==> src/rtl/clock_monitor.sv <==
// clock_monitor
// Synchronises a slow, asynchronous square wave into clk_in, emits one tick
// per rising edge and measures each period in clk_in cycles. The period is
// checked against EXPECTED_PERIOD +/- TOLERANCE. The result drives a small
// ACQUIRE / LOCKED / LOST health FSM. All outputs are registered.
module clock_monitor #(
    parameter int unsigned CNT_W           = 32,
    parameter int unsigned EXPECTED_PERIOD = 100000,
    parameter int unsigned TOLERANCE       = 16,
    parameter int unsigned TIMEOUT         = 200000,
    parameter int unsigned LOCK_COUNT      = 4
) (
    input  logic             clk_in,
    input  logic             reset,
    input  logic             sig_in,
    output logic             sig_tick,
    output logic [CNT_W-1:0] period,
    output logic             period_valid,
    output logic             locked,
    output logic             lost
);

    localparam int unsigned GOOD_W = $clog2(LOCK_COUNT + 1);

    localparam logic [CNT_W-1:0]  CNT_ONE   = CNT_W'(1);
    localparam logic [CNT_W-1:0]  TOL_LO    = CNT_W'(EXPECTED_PERIOD - TOLERANCE);
    localparam logic [CNT_W-1:0]  TOL_HI    = CNT_W'(EXPECTED_PERIOD + TOLERANCE);
    localparam logic [CNT_W-1:0]  TO_LAST   = CNT_W'(TIMEOUT - 1);
    localparam logic [GOOD_W-1:0] GOOD_ONE  = GOOD_W'(1);
    localparam logic [GOOD_W-1:0] GOOD_LOCK = GOOD_W'(LOCK_COUNT);

    typedef enum logic [1:0] {
        ACQUIRE,
        LOCKED,
        LOST
    } state_t;

    state_t state;
    state_t state_nxt;

    logic              s1;
    logic              s2;
    logic              s3;
    logic              rise;
    logic [CNT_W-1:0]  cnt;
    logic [CNT_W-1:0]  period_new;
    logic              have_ref;
    logic              meas;
    logic              in_tol;
    logic              timeout_hit;
    logic [GOOD_W-1:0] good;
    logic [GOOD_W-1:0] good_inc;
    logic [GOOD_W-1:0] good_nxt;

    // Three-flop synchroniser; the third flop is the edge-detect history.
    always_ff @(posedge clk_in or posedge reset) begin
        if (reset) begin
            s1 <= 1'b0;
            s2 <= 1'b0;
            s3 <= 1'b0;
        end else begin
            s1 <= sig_in;
            s2 <= s1;
            s3 <= s2;
        end
    end

    // Rising-edge detect, candidate period and the event qualifiers.
    always_comb begin
        rise        = s2 & ~s3;
        period_new  = cnt + CNT_ONE;
        meas        = rise & have_ref;
        in_tol      = (period_new >= TOL_LO) && (period_new <= TOL_HI);
        // A rise on the threshold cycle takes priority over the timeout.
        timeout_hit = ~rise && (cnt == TO_LAST);
        good_inc    = good + GOOD_ONE;
    end

    // Cycle counter: cleared on each rise, otherwise counts up and saturates.
    always_ff @(posedge clk_in or posedge reset) begin
        if (reset) begin
            cnt <= '0;
        end else if (rise) begin
            cnt <= '0;
        end else if (cnt != '1) begin
            cnt <= cnt + CNT_ONE;
        end
    end

    // Reference flag: a period is only measured between two observed edges.
    always_ff @(posedge clk_in or posedge reset) begin
        if (reset) begin
            have_ref <= 1'b0;
        end else if (timeout_hit) begin
            have_ref <= 1'b0;
        end else if (rise) begin
            have_ref <= 1'b1;
        end
    end

    // Health FSM state and good-period counter registers.
    always_ff @(posedge clk_in or posedge reset) begin
        if (reset) begin
            state <= ACQUIRE;
            good  <= '0;
        end else begin
            state <= state_nxt;
            good  <= good_nxt;
        end
    end

    // Health FSM next-state logic.
    always_comb begin
        state_nxt = state;
        good_nxt  = good;
        if (timeout_hit) begin
            state_nxt = LOST;
            good_nxt  = '0;
        end else begin
            unique case (state)
                ACQUIRE: begin
                    if (meas) begin
                        if (in_tol) begin
                            good_nxt = good_inc;
                            if (good_inc == GOOD_LOCK) begin
                                state_nxt = LOCKED;
                            end
                        end else begin
                            good_nxt = '0;
                        end
                    end
                end
                LOCKED: begin
                    if (meas && !in_tol) begin
                        state_nxt = ACQUIRE;
                        good_nxt  = '0;
                    end
                end
                LOST: begin
                    // have_ref is clear here, so this edge yields no period.
                    if (rise) begin
                        state_nxt = ACQUIRE;
                    end
                end
                default: begin
                    state_nxt = ACQUIRE;
                    good_nxt  = '0;
                end
            endcase
        end
    end

    // Registered outputs; status follows the next state so it moves on the
    // same edge as the period_valid or timeout that caused it.
    always_ff @(posedge clk_in or posedge reset) begin
        if (reset) begin
            sig_tick     <= 1'b0;
            period       <= '0;
            period_valid <= 1'b0;
            locked       <= 1'b0;
            lost         <= 1'b0;
        end else begin
            sig_tick     <= rise;
            period_valid <= meas;
            if (meas) begin
                period <= period_new;
            end
            locked <= (state_nxt == LOCKED);
            lost   <= (state_nxt == LOST);
        end
    end

endmodule

==> config.mk <==
export PLATFORM = ihp-sg13g2
export DESIGN_NAME = clock_monitor
export DESIGN_NICKNAME = d
export VERILOG_FILES = /design/src/rtl/clock_monitor.sv
export SDC_FILE = /design/constraint.sdc
export NUM_CORES = 1
export LEC_CHECK = 0
export BUFFER_PORTS_ARGS = -buffer_cell sg13g2_buf_2
export CAP_MARGIN = 5
export CORE_ASPECT_RATIO = 1.25
export CORE_MARGIN = 20
export CORE_UTILIZATION = 43
export CTS_CLUSTER_DIAMETER = 60
export CTS_CLUSTER_SIZE = 7
export DETAILED_ROUTE_END_ITERATION = 8
export HOLD_SLACK_MARGIN = 0.12
export PLACE_DENSITY = 0.7
export RECOVER_POWER = 50
export SYNTH_ARGS = -nofsm -noshare
export SYNTH_HDL_FRONTEND = slang
export SYNTH_SLANG_ARGS = --single-unit
==> constraint.sdc <==
create_clock -name clk_in -period 1.6 [get_ports clk_in]
set_input_delay 0.16 -clock clk_in [delete_from_list [all_inputs] [get_ports clk_in]]
set_output_delay 0.16 -clock clk_in [all_outputs]
set_load 0.03 [all_outputs]
==> results.json, run 1 <==
{
  "h-tree-depth": 4,
  "vias": 2751,
  "worstPathArrival_ps": 1810,
  "die_area_um2": 25800,
  "dp_worst_setup_slack_ps": -44.1,
  "place_hpwl_um": 8190,
  "start_util": 0.452,
  "nNetsFinal": 459,
  "dr.pass1.iters": 4,
  "die_w_um": 148,
  "drtIter0Drc": 133,
  "drv_fanout": 1,
  "slew-limit-headroom": 0.901,
  "worstSetupPathType": "flip-flop to flip-flop",
  "worst_hold_slack_ps": 199,
  "antenna_found_initial": 0,
  "clock_path_buffers": 2,
  "total_power_uw": 4150,
  "vias_per_cell": 5.99,
  "antenna_cells": 0,
  "failed_checks": "fanout limit, setup timing",
  "clock.fmax_ghz": 0.623,
  "finalInstanceArea_um2": 7400,
  "final_layout_size_suffix_gt1_frac": 0.0893,
  "cp_max_fo": 4,
  "cts_sinks": 75,
  "status": "finished, violations left",
  "drt-total-wl_um": 10800,
  "postRouteAntennaNets": 0,
  "r2r_end": "good[1]$_DFFE_PP0P_",
  "finalSetupViolCount": 1,
  "grt_max_degree": 17,
  "worstSetupStartpointType": "flip-flop",
  "fin_ws_ps": -5.43,
  "fin_skew_ps": 3.96,
  "portBuffers": 38,
  "num_rows": 34,
  "reg2reg_from": "cnt[8]$_DFFE_PP0P_",
  "syn-cell-area_um2": 6220,
  "placed_cell_area_um2": 6860,
  "core-area_um2": 13800,
  "layout_min_cycle_time_ps": 1610,
  "worstHoldEndpoint": "s2$_DFF_PP0_",
  "crit_required_ps": 1810,
  "ioPinCount": 39,
  "grt_pass1_wl_um": 17200,
  "p_per_area_nw_per_um2": 562,
  "gr-usage-all-layers": 0.0591,
  "hp-start": "s1$_DFF_PP0_",
  "syn_to_final_growth_pct": 18.9,
  "cts_buffers": 17,
  "report.final.slew_viol_count": 0,
  "syn_nets": 344,
  "synth_cells": 341,
  "taps": 0,
  "dieHeight_um": 174,
  "startpoint": "cnt[8]$_DFFE_PP0P_",
  "finalCritPeriodShare": 1.00,
  "grt-ovfl-total": 0,
  "yosysSeqAreaShare": 0.591,
  "ys_warn_count": 1,
  "grt_pass1_vias": 2780,
  "synth_seq_cells": 75,
  "ir_drop_mv": 5.72,
  "worst_pin_slew_ps": 248,
  "cp-end-kind": "flip-flop",
  "cts_tree": "done",
  "drc": 0,
  "syn_avg_cell_area_um2": 18.2,
  "reg2reg_depth": 10,
  "min_path_cells": 0,
  "synth_cell_types": 27,
  "drv_cap": 0,
  "routabilityCongestion": 0.480,
  "hold_violations": 0,
  "fin_tns_setup_ps": -5.43,
  "r2r_slack_ps": -5,
  "clk_pin_slew_worst_paths_ps": 30,
  "wl_per_cell_um": 23.6,
  "hold_path.class": "flip-flop to flip-flop",
  "leakagePower_uw": 0.431,
  "rsz0062_at_grt": "yes",
  "clkLatencyLatePin_ps": 330,
  "root_buffer": "buf_4",
  "synth_ff_type": "dfrbpq_1"
}
[final cells by class]
type	instances	area (um2)
fill	781	6360
clock buffer	17	392
clock inverter	5	27.2
sequential	75	3690
inverter	15	81.6
multi-input combinational	235	2370
timing repair buffer	112	846
[cells in the mapped netlist (all sizes together) (10+ instances only)]
| cell | number | area [um2] |
|---|---|---|
| nand4 | 10 | 109 |
| a21oi | 38 | 350 |
| o21ai | 37 | 336 |
| inv | 15 | 81.6 |
| dfrbpq | 75 | 3670 |
| xnor2 | 17 | 247 |
| buf | 16 | 132 |
| xor2 | 14 | 203 |
| nor3 | 10 | 98.0 |
| nand3 | 11 | 99.8 |
| nand2 | 50 | 363 |
[timing repair]
item	4_1_cts	5_1_grt
resized for setup	5	9
setup buffers	2	12
hold endpoints to repair	2	0
pin swaps	10	12
endpoints found under the setup margin	5	30
hold buffers	2	0
[placed cells by master, fill, tap and decap left out, types with 11 or more instances in the layout]
cell      instances
a21oi_1          37
buf_1           102
buf_8            16
dfrbpq_1         69
inv_1            20
nand2_1          48
nand3_1          11
o21ai_1          37
xnor2_1          17
xor2_1           14
[critical path: stages, from the launching register on]
cell      delay, ps
dfrbpq_1        180
nand3_1         190
buf_1           130
nor4_2          150
and2_2          150
xnor2_1          80
nand3b_1        170
nor4_2          220
buf_1           120
o21ai_1          50
o21ai_1          40
[metal layers]
layer	track usage	share of wire	wire length [um]
Metal2	0.155	0.57	6190
Metal3	0.0885	0.40	4330
Metal4	0.000885	0.028	299
Metal5	0	0	0
[per-stage QoR]
step | std cells | util
floorplan | 341 | -
global placement | 421 | 0.498
detailed placement | 421 | 0.498
CTS | 447 | 0.533
global route | 459 | 0.538
finish | 459 | 0.538
[state kept, by name, indices dropped and copies added, names as in the netlist]
name and count:
sig_tick 1, lost 1, have_ref 1, s1 1, cnt 32, period 32
period_valid 1, good 3, state 1, s3 1, s2 1
[worst max-delay path by stage]
stage          depth (start not counted)             endpoint  slack (ps)
2_1_floorplan                          8  good[0]$_DFFE_PP0P_         -90
3_3_place_gp                           9  good[0]$_DFFE_PP0P_          30
3_5_place_dp                           9  good[0]$_DFFE_PP0P_         -40
4_1_cts                                9  good[0]$_DFFE_PP0P_         -10
5_1_grt                               10  good[1]$_DFFE_PP0P_         -90
6_report                              10  good[1]$_DFFE_PP0P_          -5
[cells by family after synthesis]
logic type | Yosys count | share of synthesized area
mux | 1 | 0.00292
simple gates | 126 | 0.186
compound gates | 77 | 0.114
buf+inv | 31 | 0.0344
flops | 75 | 0.591
xor+xnor | 31 | 0.0723
[power breakdown]
group	internal, uW	total (uW)	switching [uW]
logic	77.0	238	161
clock network	763	1260	497
registers	2640	2660	20.2
Power figures use the tool's default switching activity.
==> run 2: changes to the inputs <==
--- a/config.mk
+++ b/config.mk
@@ -8,7 +8,6 @@
 export BUFFER_PORTS_ARGS = -buffer_cell sg13g2_buf_2
 export CAP_MARGIN = 5
 export CORE_ASPECT_RATIO = 1.25
-export CORE_MARGIN = 20
 export CORE_UTILIZATION = 43
 export CTS_CLUSTER_DIAMETER = 60
 export CTS_CLUSTER_SIZE = 7
==> results.json, run 2 (synthesis results as in run 1) <==
{
  "place_hpwl_um": 8060,
  "ir_drop_mv": 6.26,
  "worst_pin_slew_ps": 247,
  "vias_per_cell": 5.96,
  "worstSetupStartpointType": "flip-flop",
  "cts_buffers": 17,
  "cts_tree": "done",
  "h-tree-depth": 4,
  "drc": 0,
  "r2r_slack_ps": 4,
  "layout_min_cycle_time_ps": 1600,
  "dieHeight_um": 169,
  "clock_path_buffers": 2,
  "total_power_uw": 4130,
  "postRouteAntennaNets": 0,
  "syn_to_final_growth_pct": 18.7,
  "clkLatencyLatePin_ps": 330,
  "gr-usage-all-layers": 0.0612,
  "failed_checks": "fanout limit",
  "fin_cells": 458,
  "drt-total-wl_um": 10500,
  "hold_path.class": "flip-flop to flip-flop",
  "drv_cap": 0,
  "reg2reg_from": "cnt[10]$_DFFE_PP0P_",
  "worst_hold_slack_ps": 203,
  "mostFrequentLayoutCells": "buf_1 (100), dfrbpq_1 (74), nand2_1 (50)",
  "taps": 0,
  "dr.pass1.iters": 4,
  "antenna_found_initial": 0,
  "clock.fmax_ghz": 0.627,
  "leakagePower_uw": 0.461,
  "worstPathArrival_ps": 1800,
  "drtIter0Drc": 132,
  "finalCritPeriodShare": 0.997,
  "core-area_um2": 14200,
  "grt_max_degree": 17,
  "finalSetupViolCount": 0,
  "finalInstanceArea_um2": 7390,
  "status": "finished, violations left",
  "final_common_cell": "buf_1",
  "hold_violations": 0,
  "start_util": 0.439,
  "slew-limit-headroom": 0.901,
  "nNetsFinal": 458,
  "crit_required_ps": 1800,
  "placed_cells": 425,
  "clk_pin_slew_worst_paths_ps": 30,
  "reg.largest.list": "cnt (32), period (32), good (3)",
  "cts_sinks": 75,
  "r2r_end": "good[0]$_DFFE_PP0P_",
  "vias": 2729,
  "grt-ovfl-total": 0,
  "startpoint": "cnt[10]$_DFFE_PP0P_",
  "cp-end-kind": "flip-flop",
  "grt_pass1_wl_um": 16700,
  "final_layout_size_suffix_gt1_frac": 0.0742,
  "antenna_cells": 0,
  "placed_cell_area_um2": 6890,
  "p_per_area_nw_per_um2": 558,
  "fin_skew_ps": 4.78,
  "rsz0062_at_grt": "yes",
  "finalCoreUtilization": 0.522,
  "routabilityCongestion": 0.457,
  "portBuffers": 38,
  "die_w_um": 143,
  "cp-endpoint": "good[0]$_DFFE_PP0P_",
  "root_buffer": "buf_4",
  "cp_max_fo": 4,
  "report.final.slew_viol_count": 0,
  "worstSetupPathType": "flip-flop to flip-flop",
  "wl_per_cell_um": 22.9,
  "reg2reg_depth": 9,
  "grt_pass1_vias": 2752,
  "num_rows": 35,
  "die_area_um2": 24200,
  "drv_fanout": 1,
  "ioPinCount": 39
}
[run 2: area by class of cell]
cell class	count	area, um2
multi-input combinational	235	2350
timing repair buffer	111	856
clock buffer	17	392
fill	797	6770
inverter	15	81.6
sequential	75	3680
clock inverter	5	27.2
[run 2: repair_timing]
action | in CTS | in global routing
resized for setup | 3 | 8
hold endpoints to repair | 4 | 0
setup endpoints to repair | 9 | 13
hold buffers | 2 | 0
pin swaps | 0 | 10
setup buffers | 0 | 9
[run 2: worst max-delay path, stage by stage (launching register included)]
cell and delay, ps:
dfrbpq_1 190, nand3_1 170, buf_1 130, nor4_2 180, and2_2 160, xnor2_1 90, nand3b_1 170, nor4_2 220
nand3_1 110, o21ai_1 50
[run 2: metrics by stage]
stage / setup slack [ps] / setup TNS (ps)
finish: 4.39 / 0
global route: -106 / -334
CTS: 7.39 / 0
detailed placement: -7.81 / -7.81
global placement: 6.65 / 0
floorplan: -88.0 / -286
[run 2: worst min path at each step]
stage	from	end	slack [ps]	cells after the start
floorplan	s1$_DFF_PP0_	s2$_DFF_PP0_	180	0
global placement	s1$_DFF_PP0_	s2$_DFF_PP0_	190	0
detailed placement	s1$_DFF_PP0_	s2$_DFF_PP0_	200	0
CTS	s1$_DFF_PP0_	s2$_DFF_PP0_	210	0
global route	s1$_DFF_PP0_	s2$_DFF_PP0_	210	0
finish	s1$_DFF_PP0_	s2$_DFF_PP0_	200	0
[run 2: where the power goes]
group / internal (uW) / switching (uW) / total (uW)
combinational: 73.8 / 157 / 231
sequential: 2640 / 20.6 / 2660
clock: 761 / 477 / 1240
[run 2: layer usage]
metal | GRT usage | vias to the layer above | routed length (um)
Metal5 | 0 | - | 0
Metal4 | 0 | 0 | 207
Metal3 | 0.0928 | 42 | 4290
Metal2 | 0.159 | 1221 | 5970
Metal1 | - | 1466 | -
==> run 3: changes to the inputs <==
--- a/config.mk
+++ b/config.mk
@@ -5,15 +5,15 @@
 export SDC_FILE = /design/constraint.sdc
 export NUM_CORES = 1
 export LEC_CHECK = 0
+export ABC_AREA = 1
 export BUFFER_PORTS_ARGS = -buffer_cell sg13g2_buf_2
-export CAP_MARGIN = 5
 export CORE_ASPECT_RATIO = 1.25
 export CORE_UTILIZATION = 43
 export CTS_CLUSTER_DIAMETER = 60
 export CTS_CLUSTER_SIZE = 7
 export DETAILED_ROUTE_END_ITERATION = 8
 export HOLD_SLACK_MARGIN = 0.12
-export PLACE_DENSITY = 0.7
+export PLACE_DENSITY = 0.69
 export RECOVER_POWER = 50
 export SYNTH_ARGS = -nofsm -noshare
 export SYNTH_HDL_FRONTEND = slang
==> results.json, run 3 <==
{
  "portBuffers": 38,
  "worst_hold_slack_ps": 197,
  "syn-cell-area_um2": 6550,
  "gr-usage-all-layers": 0.0730,
  "root_buffer": "buf_4",
  "drt-total-wl_um": 13000,
  "worst_pin_slew_ps": 263,
  "synth_area_leaders": "dfrbpq_1 (56%), a21oi_1 (8.6%), nand2_1 (7.5%)",
  "status": "finished, violations left",
  "fin_skew_ps": 10.8,
  "cpMaxStageDelayCell": "dfrbpq_2",
  "vias": 3348,
  "crit_family": "simple AND/OR/NAND/NOR gates",
  "syn_to_final_growth_pct": 38.0,
  "synth_top_area_frac": 0.561,
  "yosysSeqAreaShare": 0.561,
  "grt_max_degree": 17,
  "final_common_cell": "buf_1",
  "cp-end-kind": "flip-flop",
  "drv_cap": 0,
  "wl_per_cell_um": 21.3,
  "synth_ff_type": "dfrbpq_1",
  "fillers": 786,
  "synth_common_cells": "dfrbpq_1 (75), nand2_1 (68), a21oi_1 (62)",
  "drtIter0Drc": 263,
  "cp.buffers_inverters": 1,
  "postRouteAntennaNets": 0,
  "syn_nets": 424,
  "leakagePower_uw": 0.431,
  "grt_pass1_wl_um": 21100,
  "synth_cell_types": 22,
  "ioPinCount": 39,
  "failed_checks": "fanout limit, setup timing",
  "finalCoreUtilization": 0.604,
  "finalSetupViolCount": 52,
  "ir_drop_mv": 5.64,
  "place_hpwl_um": 9730,
  "fin_cells": 612,
  "fin_ws_ps": -747,
  "grt_pass1_vias": 3373,
  "clock.fmax_ghz": 0.426,
  "finalCritPeriodShare": 1.47,
  "routabilityCongestion": 0.486,
  "cts_sinks": 75,
  "clkLatencyLatePin_ps": 340,
  "nNetsFinal": 612,
  "slew-limit-headroom": 0.895,
  "num_rows": 36,
  "synth_area_leader_cell": "dfrbpq_1",
  "reg.largest.list": "cnt (32), period (32), good (3)",
  "crit_chain": "nand2_2 -> nor3_2 -> nand4_1 -> nor3_2 -> nand4_1 -> nor3_2 -> buf_2 -> nand3_1 -> nor2_2 -> nand3_1 -> nand2_2 -> nand2_1 -> nor2b_2 -> nand3_1 -> nor2_1 -> nand3_1 -> nand2_1 -> nand2_2 -> nand2_2 -> nand2_1 -> nand2_1",
  "drc": 0,
  "clk_pin_slew_worst_paths_ps": 30,
  "layout_min_cycle_time_ps": 2350,
  "ys_warn_count": 1,
  "worstSetupPathType": "flip-flop to flip-flop",
  "worstPathArrival_ps": 2570,
  "synth_cells": 421,
  "synth_seq_cells": 75,
  "dieHeight_um": 173,
  "start_util": 0.438,
  "core-area_um2": 15000,
  "vias_per_cell": 5.47,
  "hold_violations": 0,
  "placed_cell_area_um2": 8030,
  "die_w_um": 145,
  "drv_fanout": 1,
  "mostFrequentLayoutCells": "buf_1 (138), dfrbpq_1 (73), nor2_1 (52)",
  "report.final.slew_viol_count": 0,
  "dp_worst_setup_slack_ps": -809,
  "hold_path.class": "flip-flop to flip-flop",
  "syn_avg_cell_area_um2": 15.6,
  "p_per_area_nw_per_um2": 492,
  "crit_required_ps": 1820,
  "h-tree-depth": 4,
  "crit_path_max_incr_delay_ps": 210,
  "yosysMostFrequentCell": "dfrbpq_1",
  "final_layout_size_suffix_gt1_frac": 0.243,
  "die_area_um2": 25200,
  "rsz0062_at_grt": "yes",
  "grt-ovfl-total": 0,
  "antenna_cells": 0,
  "cts_tree": "done",
  "cp_max_fo": 5,
  "antenna_found_initial": 0,
  "clock_path_buffers": 2,
  "taps": 0,
  "finalInstanceArea_um2": 9040,
  "dr.pass1.iters": 4,
  "placed_cells": 571,
  "cts_buffers": 17,
  "worstSetupStartpointType": "flip-flop"
}
-- run 3: changes by cell type after synthesis, sizes merged, moves of 3 or more --
cell   before  now
nor3       10   13
nor2        9   57
xnor2      17   14
inv        15   51
nand2      50   72
and4        7    0
nor4        9    6
nand3      11   27
or2         3    0
xor2       14    1
and3        3    0
o21ai      37    3
a21oi      38   62
-- run 3: metal layers --
layer	wire length [um]	up-vias	GRT usage
Metal3	4940	73	0.104
Metal5	0	-	0
Metal2	7740	1461	0.199
Metal1	-	1814	-
Metal4	367	0	0
-- run 3: layout make-up --
cell class	count	area, um2	area share
Multi-Input combinational cell	281	2860	0.316
Clock buffer	17	392	0.0434
Inverter	51	310	0.0343
Clock inverter	5	27.2	0.00301
Timing Repair Buffer	183	1780	0.197
Sequential cell	75	3680	0.407
-- run 3: kinds of logic (layout without fill, tap and decap cells) --
group	after synthesis	in the layout	share of synthesized area
simple gates	199	199	0.252
flops	75	75	0.561
compound gates	65	65	0.0900
buf+inv	65	256	0.0582
xor+xnor	15	15	0.0332
mux	2	2	0.00554
-- run 3: repair_timing --
| item | in CTS | in global routing |
|---|---|---|
| hold buffers | 2 | 0 |
| setup buffers | 12 | 11 |
| resized for setup | 27 | 64 |
| pin swaps | 9 | 17 |
| hold endpoints to repair | 4 | 0 |
| endpoints found under the setup margin | 50 | 54 |
-- run 3: power breakdown --
group	internal [uW]	switching, uW
Combinational	150	293
Sequential	2710	45.3
Clock	763	489
-- run 3: final timing paths --
kind	start	endpoint	slack (ps)	cells past startpoint
setup / recovery	cnt[0]$_DFFE_PP0P_	good[0]$_DFFE_PP0P_	-750	21
hold / removal	s1$_DFF_PP0_	s2$_DFF_PP0_	200	0
setup reg to reg	cnt[0]$_DFFE_PP0P_	good[0]$_DFFE_PP0P_	-750	21
hold reg to reg	s1$_DFF_PP0_	s2$_DFF_PP0_	200	0
max in group asynchronous	reset	cnt[15]$_DFFE_PP0P_	560	5
min in group asynchronous	reset	period[0]$_DFFE_PP0P_	490	3
-- run 3: worst reg2reg max path, stage delays in order, from the launching register on --
cell and delay (ps):
dfrbpq_2 210, nand2_2 60, nor3_2 100, nand4_1 160, nor3_2 140, nand4_1 180, nor3_2 110, buf_2 120
nand3_1 110, nor2_2 100, nand3_1 130, nand2_2 70, nand2_1 70, nor2b_2 80, nand3_1 100, nor2_1 70
nand3_1 100, nand2_1 60, nand2_2 90, nand2_2 60, nand2_1 60, nand2_1 40
-- run 3: stage by stage --
stage	total power (uW)	setup TNS [ps]
after floorplan	3040	-21130
after global placement	3210	-17380
after detailed placement	3220	-20500
after CTS	4500	-19720
after global routing	4610	-32310
final	4450	-24060
